<file path="config.mk">
export PLATFORM = ihp-sg13g2
export DESIGN_NAME = sysid_verifier
export DESIGN_NICKNAME = d
export VERILOG_FILES = /design/src/rtl/sysid_verifier.sv
export SDC_FILE = /design/constraint.sdc
export NUM_CORES = 1
export LEC_CHECK = 0
export ABC_CLOCK_PERIOD_IN_PS = 3300
export BUFFER_PORTS_ARGS = -buffer_cell sg13g2_buf_2
export CORE_MARGIN = 22
export CORE_UTILIZATION = 45
export DETAILED_ROUTE_END_ITERATION = 10
export HOLD_SLACK_MARGIN = 0.08
export PLACE_DENSITY_LB_ADDON = 0.1
export SLEW_MARGIN = 30
export SYNTH_ARGS = -nofsm -noshare
export SYNTH_HDL_FRONTEND = slang
export SYNTH_SLANG_ARGS = --single-unit
</file>
<file path="constraint.sdc">
create_clock -name clock -period 3.3 [get_ports clock]
set_input_delay 0 -clock clock [delete_from_list [all_inputs] [get_ports clock]]
set_output_delay 0 -clock clock [all_outputs]
set_load 0.1 [all_outputs]
</file>
<file path="src/rtl/sysid_verifier.sv">
// rtl/sysid_verifier.sv - Avalon-MM read master that checks the system-ID and timestamp words
module sysid_verifier #(
    parameter logic [31:0] EXPECTED_ID        = 32'd0,
    parameter logic [31:0] EXPECTED_TIMESTAMP = 32'd1435806319,
    parameter int          READ_LATENCY       = 0,
    parameter int          TIMEOUT_CYCLES     = 255,
    parameter int          RECHECK_CYCLES     = 0,
    parameter bit          AUTO_START         = 1'b1
) (
    input  logic        clock,
    input  logic        reset,
    input  logic        start,
    output logic        avm_address,
    output logic        avm_read,
    input  logic        avm_waitrequest,
    input  logic [31:0] avm_readdata,
    output logic        busy,
    output logic        done,
    output logic        id_ok,
    output logic        ts_ok,
    output logic        timeout,
    output logic [31:0] id_value,
    output logic [31:0] ts_value,
    output logic [7:0]  mismatch_count
);

    localparam int WCW = $clog2(TIMEOUT_CYCLES + 1);
    localparam int ICW = (RECHECK_CYCLES > 1) ? $clog2(RECHECK_CYCLES) : 1;
    localparam logic [WCW-1:0] WAIT_LAST = WCW'(TIMEOUT_CYCLES - 1);
    localparam logic [1:0]     LAT_LAST  = 2'(READ_LATENCY - 1);
    localparam logic [ICW-1:0] IDLE_LAST = ICW'(RECHECK_CYCLES - 1);

    typedef enum logic [2:0] {IDLE, RD_ID, LAT_ID, RD_TS, LAT_TS, CHECK, DONE} state_t;

    state_t         state, state_n;
    logic           auto_pending;
    logic [WCW-1:0] wait_cnt;
    logic [1:0]     lat_cnt;
    logic [ICW-1:0] idle_cnt;
    logic           abort_r;
    logic           cap_id, cap_ts, abort_now;
    logic           wait_last, lat_last, idle_last;
    logic           id_match, ts_match;

    assign wait_last = (wait_cnt == WAIT_LAST);
    assign lat_last  = (lat_cnt == LAT_LAST);
    assign idle_last = (RECHECK_CYCLES > 0) && (idle_cnt == IDLE_LAST);
    assign busy      = (state != IDLE) && (state != DONE);
    assign id_match  = !abort_r && (id_value == EXPECTED_ID);
    assign ts_match  = !abort_r && (ts_value == EXPECTED_TIMESTAMP);

    always_comb begin
        state_n     = state;
        avm_read    = 1'b0;
        avm_address = 1'b0;
        cap_id      = 1'b0;
        cap_ts      = 1'b0;
        abort_now   = 1'b0;
        case (state)
            IDLE: if (start || auto_pending) state_n = RD_ID;
            RD_ID: begin
                avm_read = 1'b1;
                if (!avm_waitrequest) begin
                    if (READ_LATENCY == 0) begin
                        cap_id  = 1'b1;
                        state_n = RD_TS;
                    end else begin
                        state_n = LAT_ID;
                    end
                end else if (wait_last) begin
                    abort_now = 1'b1;
                    state_n   = CHECK;
                end
            end
            LAT_ID: if (lat_last) begin
                cap_id  = 1'b1;
                state_n = RD_TS;
            end
            RD_TS: begin
                avm_read    = 1'b1;
                avm_address = 1'b1;
                if (!avm_waitrequest) begin
                    if (READ_LATENCY == 0) begin
                        cap_ts  = 1'b1;
                        state_n = CHECK;
                    end else begin
                        state_n = LAT_TS;
                    end
                end else if (wait_last) begin
                    abort_now = 1'b1;
                    state_n   = CHECK;
                end
            end
            LAT_TS: if (lat_last) begin
                cap_ts  = 1'b1;
                state_n = CHECK;
            end
            CHECK: state_n = DONE;
            DONE: if (start || idle_last) state_n = RD_ID;
            default: state_n = IDLE;
        endcase
    end

    always_ff @(posedge clock or posedge reset) begin
        if (reset) begin
            state          <= IDLE;
            auto_pending   <= AUTO_START;
            wait_cnt       <= '0;
            lat_cnt        <= '0;
            idle_cnt       <= '0;
            abort_r        <= 1'b0;
            id_value       <= '0;
            ts_value       <= '0;
            id_ok          <= 1'b0;
            ts_ok          <= 1'b0;
            timeout        <= 1'b0;
            done           <= 1'b0;
            mismatch_count <= '0;
        end else begin
            state <= state_n;
            if (state == IDLE) auto_pending <= 1'b0;

            if (avm_read && avm_waitrequest) wait_cnt <= wait_cnt + WCW'(1);
            else                             wait_cnt <= '0;

            if (state == LAT_ID || state == LAT_TS) lat_cnt <= lat_cnt + 2'd1;
            else                                    lat_cnt <= '0;

            // Idle counter only runs while sitting in DONE; any exit or restart clears it.
            if (state == DONE && state_n == DONE) idle_cnt <= idle_cnt + ICW'(1);
            else                                  idle_cnt <= '0;

            if (cap_id) id_value <= avm_readdata;
            if (cap_ts) ts_value <= avm_readdata;

            if (abort_now)           abort_r <= 1'b1;
            else if (state == CHECK) abort_r <= 1'b0;

            if (state == CHECK) begin
                id_ok   <= id_match;
                ts_ok   <= ts_match;
                timeout <= abort_r;
                done    <= 1'b1;
                if (!(id_match && ts_match) && mismatch_count != 8'hFF)
                    mismatch_count <= mismatch_count + 8'd1;
            end
        end
    end

endmodule

</file>
Word level (Yosys, flattened, before mapping)
Cells that the tools add are included.
- eq/ne operators: 15
- reduce and logical (&&, ||, !) cells: 17
- add/sub/neg operators: 3
- muxes and demuxes: 21
- operator list (cell ; number):
    $eq A32 B31 Y1 const B ; 1
    $logic_not A32 Y1 ; 1
    $mux W3 ; 7
    $pmux W3 S7 ; 1
    $add A8 B1 Y8 const B ; 2
    $eq A3 B3 Y1 const B ; 3
    $mux W1 ; 9
    $eq A8 B8 Y1 const B ; 1
    $mux W8 ; 1
    $ne A2 B2 Y1 const B ; 4
    $ne A8 B8 Y1 const B ; 1
    $eq A3 B2 Y1 const B ; 2
    $logic_and A1 B1 Y1 ; 6
    $pmux W1 S2 ; 2
    $reduce_and A4 Y1 ; 1
    $eq A3 B1 Y1 const B ; 1
    $logic_not A3 Y1 ; 1
    $ne A3 B3 Y1 const B ; 1
    $reduce_bool A3 Y1 ; 1
    $add A2 B1 Y2 const B ; 1
    $eq A2 B2 Y1 const B ; 1
    $logic_not A1 Y1 ; 2
    $logic_or A1 B1 Y1 ; 2
    $mux W2 ; 1
    3 further kinds ; 3
- input port bits: 36
- bits in registers: 91
- output and inout port bits: 79

Logic depth before layout (Yosys ltp)
Gate-level depths: netlist of the first run.
- word-level depth: 6
- depth in mapped cells: 6
- mapped depth without buffers: 6

Worst setup path after synthesis of the first run
No wires, ideal clock.
- path type: reg-to-reg
- start point: register state[0]
- end point: register ts_value[21]
- setup time: 127 ps
- arrival: 1668 ps
- data required time: 3173 ps
- clock period less this slack: 1796 ps
- path buffers: 2
- setup slack: 1504 ps
- cell stages (with the launch flop): 7
- path through: dfrbpq_1 -> nor2b_1 -> nor2b_1 -> a22oi_1 -> buf_1 -> buf_1 -> mux2_2
- longest elaborated chain between the ends: 2
- RTL lines (what ; RTL line ; RTL):
    from (decl) ; 35 ; state_t state, state_n;
    from (signal assigned) ; 120 ; state <= state_n;
    $eq A3 B3 Y1 or $eq A3 B2 Y1 (tied branches) ; 59 ; case (state)
    $pmux W1 S2 * ; 59 ;
    to (signal assigned) ; 134 ; if (cap_ts) ts_value <= avm_readdata;
    to (decl) ; 23 ; output logic [31:0] ts_value,
Every way passes the cells marked *; elsewhere a longest branch is shown, timed or not.
A chain may end at the register's enable or synchronous reset.

Final worst setup path of the first run
- start point: register state[2]
- end point: register ts_value[21]
Same word-level chain as after synthesis.

==> run metrics, run 1 <==
port bufs about 110; sequential fraction of the synthesis area 0.641; placed inst area slightly above 8000 um2; CTS Buf Count 17; MaxCap Viol Count 0; DR iter-0 viols 83; placed insts 416; RSZ-0062 raised after global routing no; Comb pwr share 0.452; Initial Util 0.464; library cells used by synthesis 29; Core ar. ~15000 um2; vias per inst approximately 5.7; GRT Overall Usage 0.0720; Max Clk Rate roughly 600 MHz; Fin. Hold Viols 0; share of power burned in registers 0.431; Slew @ Worst Pin about 0.36 ns; CTS clk-pin slew, worst paths ~0.040 ns; Area contributors post-synth dfrbpq_1 64%, mux2_1 17%, xnor2_1 1.7%; antenna violations before repair 0; fin crit period 1.67 ns; internal power a little over 3 mW; syn nets approximately 320; drt pass-1 iters 4; Area Growth Syn to Fin 30.9%; H-tree depth 4; Netlist Area Pre-Place ~7000 um2; drc violations 0; Sw Share 0.433; maximum VDD drop about 5.7 mV; nets 506; Clock power frac 0.117; setup TNS 0 ns; share of cells above drive strength 1 0.288; Pleak 433 nW; kind of critical path reg -> reg; Root Buffer buf_4; crit path DAT between 1.5 and 2 ns; Post-Layout Inst Area 9100 um2; DR vias 2709; Total Wirelength between 10 and 15 mm; relative slew slack 0.856; Die ar. around 28000 um2; CTS max path bufs 2; synth warn 1; number of core rows 32; Hold WS approximately 0.23 ns; status finished, violations left; CTS tree done; largest net degree at the start of global routing 17; post-route ant nets 0; Total Power around 5.5 mW; Skew-Pair Late Insertion Delay approximately 0.33 ns; fin crit share 0.506; Hold Path Class in -> reg; crit path max fanout 8; Critical Path RT roughly 3.5 ns; violated checks fanout limit; Ports around 120; post-CTS setup buffer count 0; multi-input combinational cell area 2390 um2; Final setup viols 0; CP Capture Type flip-flop; GPL Wtd Cong a little under 0.6; Worst Clk Skew 0.00491 ns; num tapcells 0; cells after synthesis roughly 290; routed len/inst approximately 30 um; Yosys top cell by area dfrbpq_1; vias in the first global route slightly above 3000; Startpoint Class flip-flop; Die Ht ~170 um; Diodes inserted 0; total grt overflow 0; Non-Filler Instances between 400 and 500; Slew Limit Fails 0; pre-CTS setup slack approximately 1.6 ns; Synth top area share 0.641; die width between 150 and 200 um; first-pass GRT wire length 22.3 mm; final core utilization 0.607; FILL cells approximately 760; syn_area_per_cell between 20 and 25 um2; Seq cells post-synth between 90 and 100; clock sinks roughly 90; Sw Pwr ~2.4 mW; register area 4460 um2; Pwr per Cell Area between 600 and 700 nW/um2; hpwl dp ~12 mm; pins over their fanout limit 1; final worst slack ~1.6 ns
[synth_stat cells]
master / count
nor3_1: 5
nand2_2: 1
a21oi_1: 5
buf_2: 1
nand4_1: 8
inv_1: 6
nand3b_1: 2
or4_1: 3
a22oi_1: 5
or2_1: 3
and3_1: 1
a221oi_1: 1
mux2_1: 66
and4_1: 1
xnor2_1: 8
nor4_1: 8
a21o_1: 3
buf_1: 9
xor2_1: 7
nor2b_1: 7
mux2_2: 2
nor4_2: 2
o21ai_1: 3
dfrbpq_1: 91
and2_1: 5
nand2_1: 10
nand3_1: 2
nor2_1: 15
nand2b_1: 5
[sequential cells by signal (all words and copies together) (netlist names)]
register,cells
id_value,32
ts_value,32
mismatch_count,8
wait_cnt,8
state,3
lat_cnt,2
abort_r,1
auto_pending,1
done,1
id_ok,1
timeout,1
ts_ok,1
[path summary, 6_finish.rpt]
check | cells past startpoint | from | end | slack (ns)
min in group asynchronous | 3 | reset | ts_value[4] | 0.35
setup reg to reg | 7 | state[2] | ts_value[21] | 1.63
setup / recovery | 7 | state[2] | ts_value[21] | 1.63
hold reg to reg | 1 | done | done | 0.28
max in group asynchronous | 6 | reset | ts_value[26] | 2.21
hold / removal | 3 | avm_readdata[5] | id_value[5] | 0.23
[cells by family after synthesis]
family | count (synthesis) | synth area share
AO/OA/AOI/OAI | 17 | 0.0258
XOR/XNOR | 15 | 0.0313
buffers and inverters | 16 | 0.0154
flip-flops | 91 | 0.641
multiplexers | 68 | 0.178
AND/OR/NAND/NOR | 78 | 0.108
[final cells by class]
type | count | area share
Clock buffer | 17 | 0.0431
Clock inverter | 5 | 0.00299
Multi-Input combinational cell | 178 | 0.262
Timing Repair Buffer | 176 | 0.198
Inverter | 6 | 0.00359
Sequential cell | 91 | 0.490
[per-layer routing]
metal | routed length [um] | share of wire | vias to the layer above | GRT usage
Metal4 | 195 | 0.013 | 2 | 0.000961
Metal2 | 7570 | 0.52 | 1215 | 0.175
Metal5 | 13 | 0.00090 | - | 0
Metal3 | 6750 | 0.46 | 29 | 0.119
Metal1 | - | - | 1463 | -
[power groups by stage]
stage	sequential (mW)	clock, mW	combinational, mW
2_1_floorplan	3.73	0	0.579
3_3_place_gp	2.38	0	2.46
3_5_place_dp	2.39	0	2.47
4_1_cts	2.37	0.653	2.50
5_1_grt	2.42	0.689	2.58
6_report	2.36	0.639	2.48
[repair_timing]
action | CTS | global route
hold buffers | 35 | 0
endpoints found under the hold margin | 78 | 0
resized for setup | 0 | 0
[worst max-delay path: stages, from the launching register on]
cell and delay, ns:
dfrbpq_1 0.23, buf_1 0.18, nor2b_1 0.10, nor2b_1 0.09, a22oi_1 0.18, buf_1 0.27
buf_1 0.27, mux2_2 0.23
[cells in the final DEF (no fill, tap or decap), types with 7 or more instances in the layout]
cell type and count:
buf_1 27, buf_2 114, buf_8 16, dfrbpq_1 91
dlygate4sd3_1 35, inv_1 11, mux2_1 66, nand2_1 10
nand4_1 8, nor2_1 15, nor2b_1 7, nor4_1 8
xnor2_1 8, xor2_1 7
No activity file was read; power rests on OpenSTA's default activity.
==> run 2: changes to the inputs <==
ABC_CLOCK_PERIOD_IN_PS = 1500   (was 3300)
clock period = 1.5 ns   (was 3.3 ns; I/O delays follow)
==> run 2 against run 1 <==
Net effect: critical path depth is the same; cell area increased by 2.7%; combinational power grew 120%; sequential share of layout area fell by 0.94 points; setup slack got worse by 1.5 ns; global-route usage grew 0.19 points; largest cell class unchanged; power grew 120%; sequential power grew 120%; fmax up 21%; critical path type unchanged; the run still ends with fanout limit unresolved; clock skew down 0.00077 ns.
==> run metrics, run 2 (same netlist as run 1, synthesis figures left out) <==
Worst Clk Skew 0.00414 ns (-0.000765 ns); Core ar. 15000 um2 (unchanged); number of core rows 32 (unchanged); CTS tree done; Hold Path Class in -> reg; CTS max path bufs 2 (unchanged); H-tree depth 4 (unchanged); Worst R2R Start ts_value[6]; num tapcells 0 (unchanged); drt pass-1 iters 4 (unchanged); Final setup viols 0 (unchanged); vias in the first global route 3166 (+2.6%); GRT Overall Usage 0.0739 (+0.00192); Slew @ Worst Pin 0.240 ns (-0.121 ns); Total Wirelength 15.0 mm (+3.1%); fin crit share 0.921 (+0.415); Die ar. 28300 um2 (unchanged); Die Ht 168 um (unchanged); largest net degree at the start of global routing 17 (unchanged); pre-CTS setup slack -0.00332 ns (-1.63 ns); Fin. Hold Viols 0 (unchanged); most frequent cells in the layout 117 x buf_2, 74 x dfrbpq_1, 66 x mux2_1; total grt overflow 0 (unchanged); CP Capture Type flip-flop; hpwl dp 11.8 mm (+2.2%); Skew-Pair Late Insertion Delay 0.33 ns (about the same); port bufs 114 (unchanged); final worst slack 0.119 ns (-1.51 ns); Pleak 424 nW (-2.3%); most common cell after layout, fill and taps aside buf_2; Root Buffer buf_4; Area Growth Syn to Fin 34.4%; relative slew slack 0.904 (+0.0483); FILL cells 728 (-4.1%); nets 516 (+2.0%); Total Power 12.3 mW (+120%); Startpoint Class flip-flop; top flop regs id_value: 32 flops, ts_value: 32 flops; vias per inst 5.62 (-1.9%); maximum VDD drop 10.5 mV (+84%); status finished, violations left; hold path startpoint avm_readdata[20]; fin crit period 1.38 ns (-0.287 ns); post-route ant nets 0 (unchanged); Max Clk Rate 724 MHz (+21%); crit path DAT 1.59 ns (-0.30 ns); violated checks fanout limit; kind of critical path reg -> reg; DR vias 2764 (+2.0%); Initial Util 0.464 (unchanged); RSZ-0062 raised after global routing no; CP startpoint ts_value[6]; crit path max fanout 6 (-2); die width 168 um (unchanged); Pwr per Cell Area 1320 nW/um2 (+120%); routed len/inst 30.4 um (-0.85%); clock sinks 91 (unchanged); Ports 115 (unchanged); DR iter-0 viols 71 (-14%); CTS Buf Count 17 (unchanged); pins over their fanout limit 1 (unchanged); antenna violations before repair 0 (unchanged); CTS clk-pin slew, worst paths 0.04 ns (about the same); share of cells above drive strength 1 0.331 (+0.0438); Critical Path RT 1.71 ns (-1.81 ns); Slew Limit Fails 0 (unchanged); drc violations 0 (unchanged); GPL Wtd Cong 0.564 (-2.5%); first-pass GRT wire length 23.1 mm (+3.4%); Diodes inserted 0 (unchanged); final core utilization 0.623 (+0.0161); MaxCap Viol Count 0 (unchanged)
run 2: changes by cell type in the layout (fill, tap and decap cells not counted), sizes merged:
cell and change:
buf +19
run 2: final timing paths:
| path | depth (start not counted) | end | slack, ns |
|---|---|---|---|
| min in group asynchronous | 4 | ts_value[6] | 0.44 |
| hold / removal | 3 | id_value[20] | 0.23 |
| setup / recovery | 7 | mismatch_count[2] | 0.12 |
| setup reg to reg | 7 | mismatch_count[2] | 0.12 |
| max in group asynchronous | 5 | ts_value[19] | 0.71 |
| hold reg to reg | 1 | done | 0.28 |
run 2: per-layer routing:
layer	routed length, um	vias to the layer above	share of wire	GRT usage
Metal2	7950	1256	0.53	0.180
Metal1	-	1496	-	-
Metal3	7000	12	0.47	0.122
Metal4	34	0	0.0023	0
Metal5	0	-	0	0
run 2: cell type report:
class	instances	area, um2	area share
clock inverter	5	27.2	0.00291
timing repair buffer	186	1920	0.206
clock buffer	26	457	0.0490
multi-input combinational	178	2410	0.258
inverter	6	34.5	0.00369
sequential	91	4490	0.481
run 2: critical path, cell delays in order (launching register included):
cell and delay (ns):
dfrbpq_2 0.20, nand4_1 0.18, or4_1 0.23, nor4_2 0.21
a221oi_1 0.14, buf_4 0.12, and3_1 0.09, xor2_1 0.10
run 2: power breakdown:
group / internal, mW / switching (mW) / total, mW
clock: 0.881 / 0.615 / 1.50
sequential: 4.69 / 0.549 / 5.24
combinational: 1.43 / 4.12 / 5.55
run 2: stage by stage:
| stage | hold slack, ns | instance area, um2 | cells | TNS [ns] |
|---|---|---|---|---|
| after floorplan | 0.129 | 6990 | 285 | 0 |
| after global placement | 0.198 | 8230 | 423 | 0 |
| after detailed placement | 0.200 | 8230 | 423 | -0.00332 |
| after CTS | 0.211 | 9300 | 491 | 0 |
| after global routing | 0.207 | 9340 | 492 | 0 |
| final | 0.226 | 9340 | 492 | 0 |
run 2: what timing repair did:
item	CTS	global route
endpoints found under the setup margin	1	7
pin swaps	1	1
setup buffers	2	1
hold buffers	35	0
endpoints found under the hold margin	79	0
resized for setup	0	2
==> run 3: changes to the inputs <==
REMOVE_ABC_BUFFERS = 1   (was unset)
==> run 3 against run 2 <==
Net effect: the run still ends with fanout limit unresolved; routed wire length decreased by 0.87%; first-iteration DRC count is 77% higher; cell area decreased by 1.4%; largest power group unchanged; fmax is 0.64% lower; power fell by 1.3%; worst hold slack gained 0.0038 ns; non-clock buffer count rose by 1; clock skew decreased by 0.0019 ns; largest cell class unchanged; setup slack worse by 0.0089 ns; clock power is 7% lower; combinational power about the same; critical endpoint unchanged.
==> run metrics, run 3 (same netlist as run 1, synthesis figures left out) <==
FILL cells 761 (+4.5%); Fin. Hold Viols 0 (unchanged); Metal2 wire length 7.93 mm (-0.30%); DR vias 2788 (+0.87%); GRT Overall Usage 0.0724 (-0.00143); Ports 115 (unchanged); Hold Path Class in -> reg; crit path DAT 1.60 ns (about the same); first-pass GRT wire length 22.5 mm (-2.4%); Slew @ Worst Pin 0.243 ns (+0.00234 ns); most frequent cells in the layout 118 x buf_2, 91 x dfrbpq_1, 66 x mux2_1; die width 168 um (unchanged); drt pass-1 iters 4 (unchanged); critical path's slowest cell or4_1; Slew Limit Fails 0 (unchanged); port bufs 114 (unchanged); total grt overflow 0 (unchanged); MaxCap Viol Count 0 (unchanged); Die Ht 168 um (unchanged); Root Buffer buf_4; CTS max path bufs 2 (unchanged); DR iter-0 viols 126 (+77%); Sw Pwr 5.25 mW (-0.74%); routed len/inst 30.7 um (+0.76%); RSZ-0062 raised after global routing no; Diodes inserted 0 (unchanged); post-route ant nets 0 (unchanged); Startpoint Class flip-flop; pins over their fanout limit 1 (unchanged); post-CTS resize count 0 (unchanged); Initial Util 0.464 (unchanged); vias in the first global route 3177 (+0.35%); final worst slack 0.110 ns (-0.00886 ns); WL Metal4 93 um (+170%); largest net degree at the start of global routing 17 (unchanged); Metal3 WL 6.83 mm (-2.4%); CP peak stage delay 0.24 ns (about the same); Total Power 12.1 mW (-1.3%); num tapcells 0 (unchanged); Area Growth Syn to Fin 32.5%; crit path max fanout 6 (unchanged); kind of critical path reg -> reg; GPL Wtd Cong 0.564 (+0.11%); CTS tree done; Core ar. 15000 um2 (unchanged); number of core rows 32 (unchanged); antenna violations before repair 0 (unchanged); share of cells above drive strength 1 0.293 (-0.0379); status finished, violations left; hpwl dp 11.8 mm (about the same); highest routed layer Metal4; Worst Clk Skew 0.00223 ns (-0.00191 ns); pre-CTS setup slack 0.0660 ns (+0.0693 ns); nets 517 (+0.19%); top flop regs id_value: 32 flops, ts_value: 32 flops; CTS clk-pin slew, worst paths 0.03 ns (about the same); relative slew slack 0.903 (-0.000934); Critical Path RT 1.71 ns (about the same); Sw Share 0.433 (+0.00264); Comb pwr share 0.456 (+0.004); Clock power frac 0.116 (-0.006); share of power burned in registers 0.428 (+0.002); internal power 6.88 mW (-1.8%); Critical Path, Cell by Cell nand4_1, or4_1, nor4_2, a221oi_1, buf_4, and3_1, xor2_1; clock sinks 91 (unchanged); fin crit share 0.926 (+0.00591); multi-input combinational cell area 2390 um2 (-1.1%); Skew-Pair Late Insertion Delay 0.33 ns (about the same); most common cell after layout, fill and taps aside buf_2; register area 4460 um2 (-0.69%); H-tree depth 4 (unchanged); Max Clk Rate 720 MHz (-0.64%); CTS Buf Count 17 (unchanged); CP Capture Type flip-flop; fin crit period 1.39 ns (+0.00886 ns); drc violations 0 (unchanged); vias per inst 5.76 (+2.5%); Pwr per Cell Area 1320 nW/um2 (about the same); Final setup viols 0 (unchanged); Pleak 427 nW (+0.71%); Total Wirelength 14.8 mm (-0.87%); Die ar. 28300 um2 (unchanged); maximum VDD drop 14.5 mV (+38%); violated checks fanout limit
-- run 3: changes by cell type in the layout (fill, tap and decap cells not counted), sizes merged --
cell	before	now
buf	177	169
-- run 3: worst max-delay path, delay by kind of cell (launching register included) --
family | cells | cell delay [ns]
AOI/OAI and AO/OA | 1 | 0.14
xor gates and xnor gates | 1 | 0.09
buffers and inverters | 1 | 0.12
DFF | 1 | 0.20
and+or+nand+nor | 4 | 0.73
-- run 3: power by group through the flow --
| stage | Clock (mW) | Sequential, mW | Combinational [mW] |
|---|---|---|---|
| finish | 1.40 | 5.19 | 5.53 |
| global route | 1.51 | 5.30 | 5.76 |
| CTS | 1.43 | 5.20 | 5.57 |
| detailed placement | 0 | 5.23 | 5.50 |
| global placement | 0 | 5.20 | 5.50 |
| floorplan | 0 | 8.25 | 1.27 |
-- run 3: per-stage QoR --
stage	cells	util	hold WS [ns]	area [um2]	TNS (ns)
after detailed placement	426	0.548	0.199	8200	0
final	484	0.615	0.229	9210	0
after global routing	484	0.615	0.210	9210	0
after global placement	426	0.548	0.199	8200	0
after floorplan	275	-	0.129	6880	-69.09
after CTS	483	0.614	0.218	9190	0
-- run 3: repair_timing --
action                                  4_1_cts  5_1_grt
endpoints found under the setup margin        0        4
hold buffers                                 35        0
setup buffers                                 0        1
endpoints found under the hold margin        79        0
-- run 3: area by class of cell --
cell class	instances	share of cell area
flip-flops and latches	91	0.484
inverters	6	0.00355
clock inverters	5	0.00296
multi-input cells	178	0.259
repair buffers	187	0.208
clock buffers	17	0.0426
-- run 3: final timing paths --
path                                   start  cells after the start           endpoint  slack [ns]
max                              ts_value[5]                      7  mismatch_count[2]        0.11
min in group asynchronous              reset                      3       ts_value[29]        0.36
min reg2reg                mismatch_count[3]                      1  mismatch_count[3]        0.29
max in group asynchronous              reset                      6           state[1]        0.57
min                          avm_readdata[4]                      3        id_value[4]        0.23
max reg2reg                      ts_value[5]                      7  mismatch_count[2]        0.11
-- run 3: metal layers --
| metal | track usage | vias up |
|---|---|---|
| Metal3 | 0.118 | 23 |
| Metal1 | - | 1479 |
| Metal5 | 0 | - |
| Metal4 | 0 | 0 |
| Metal2 | 0.179 | 1286 |
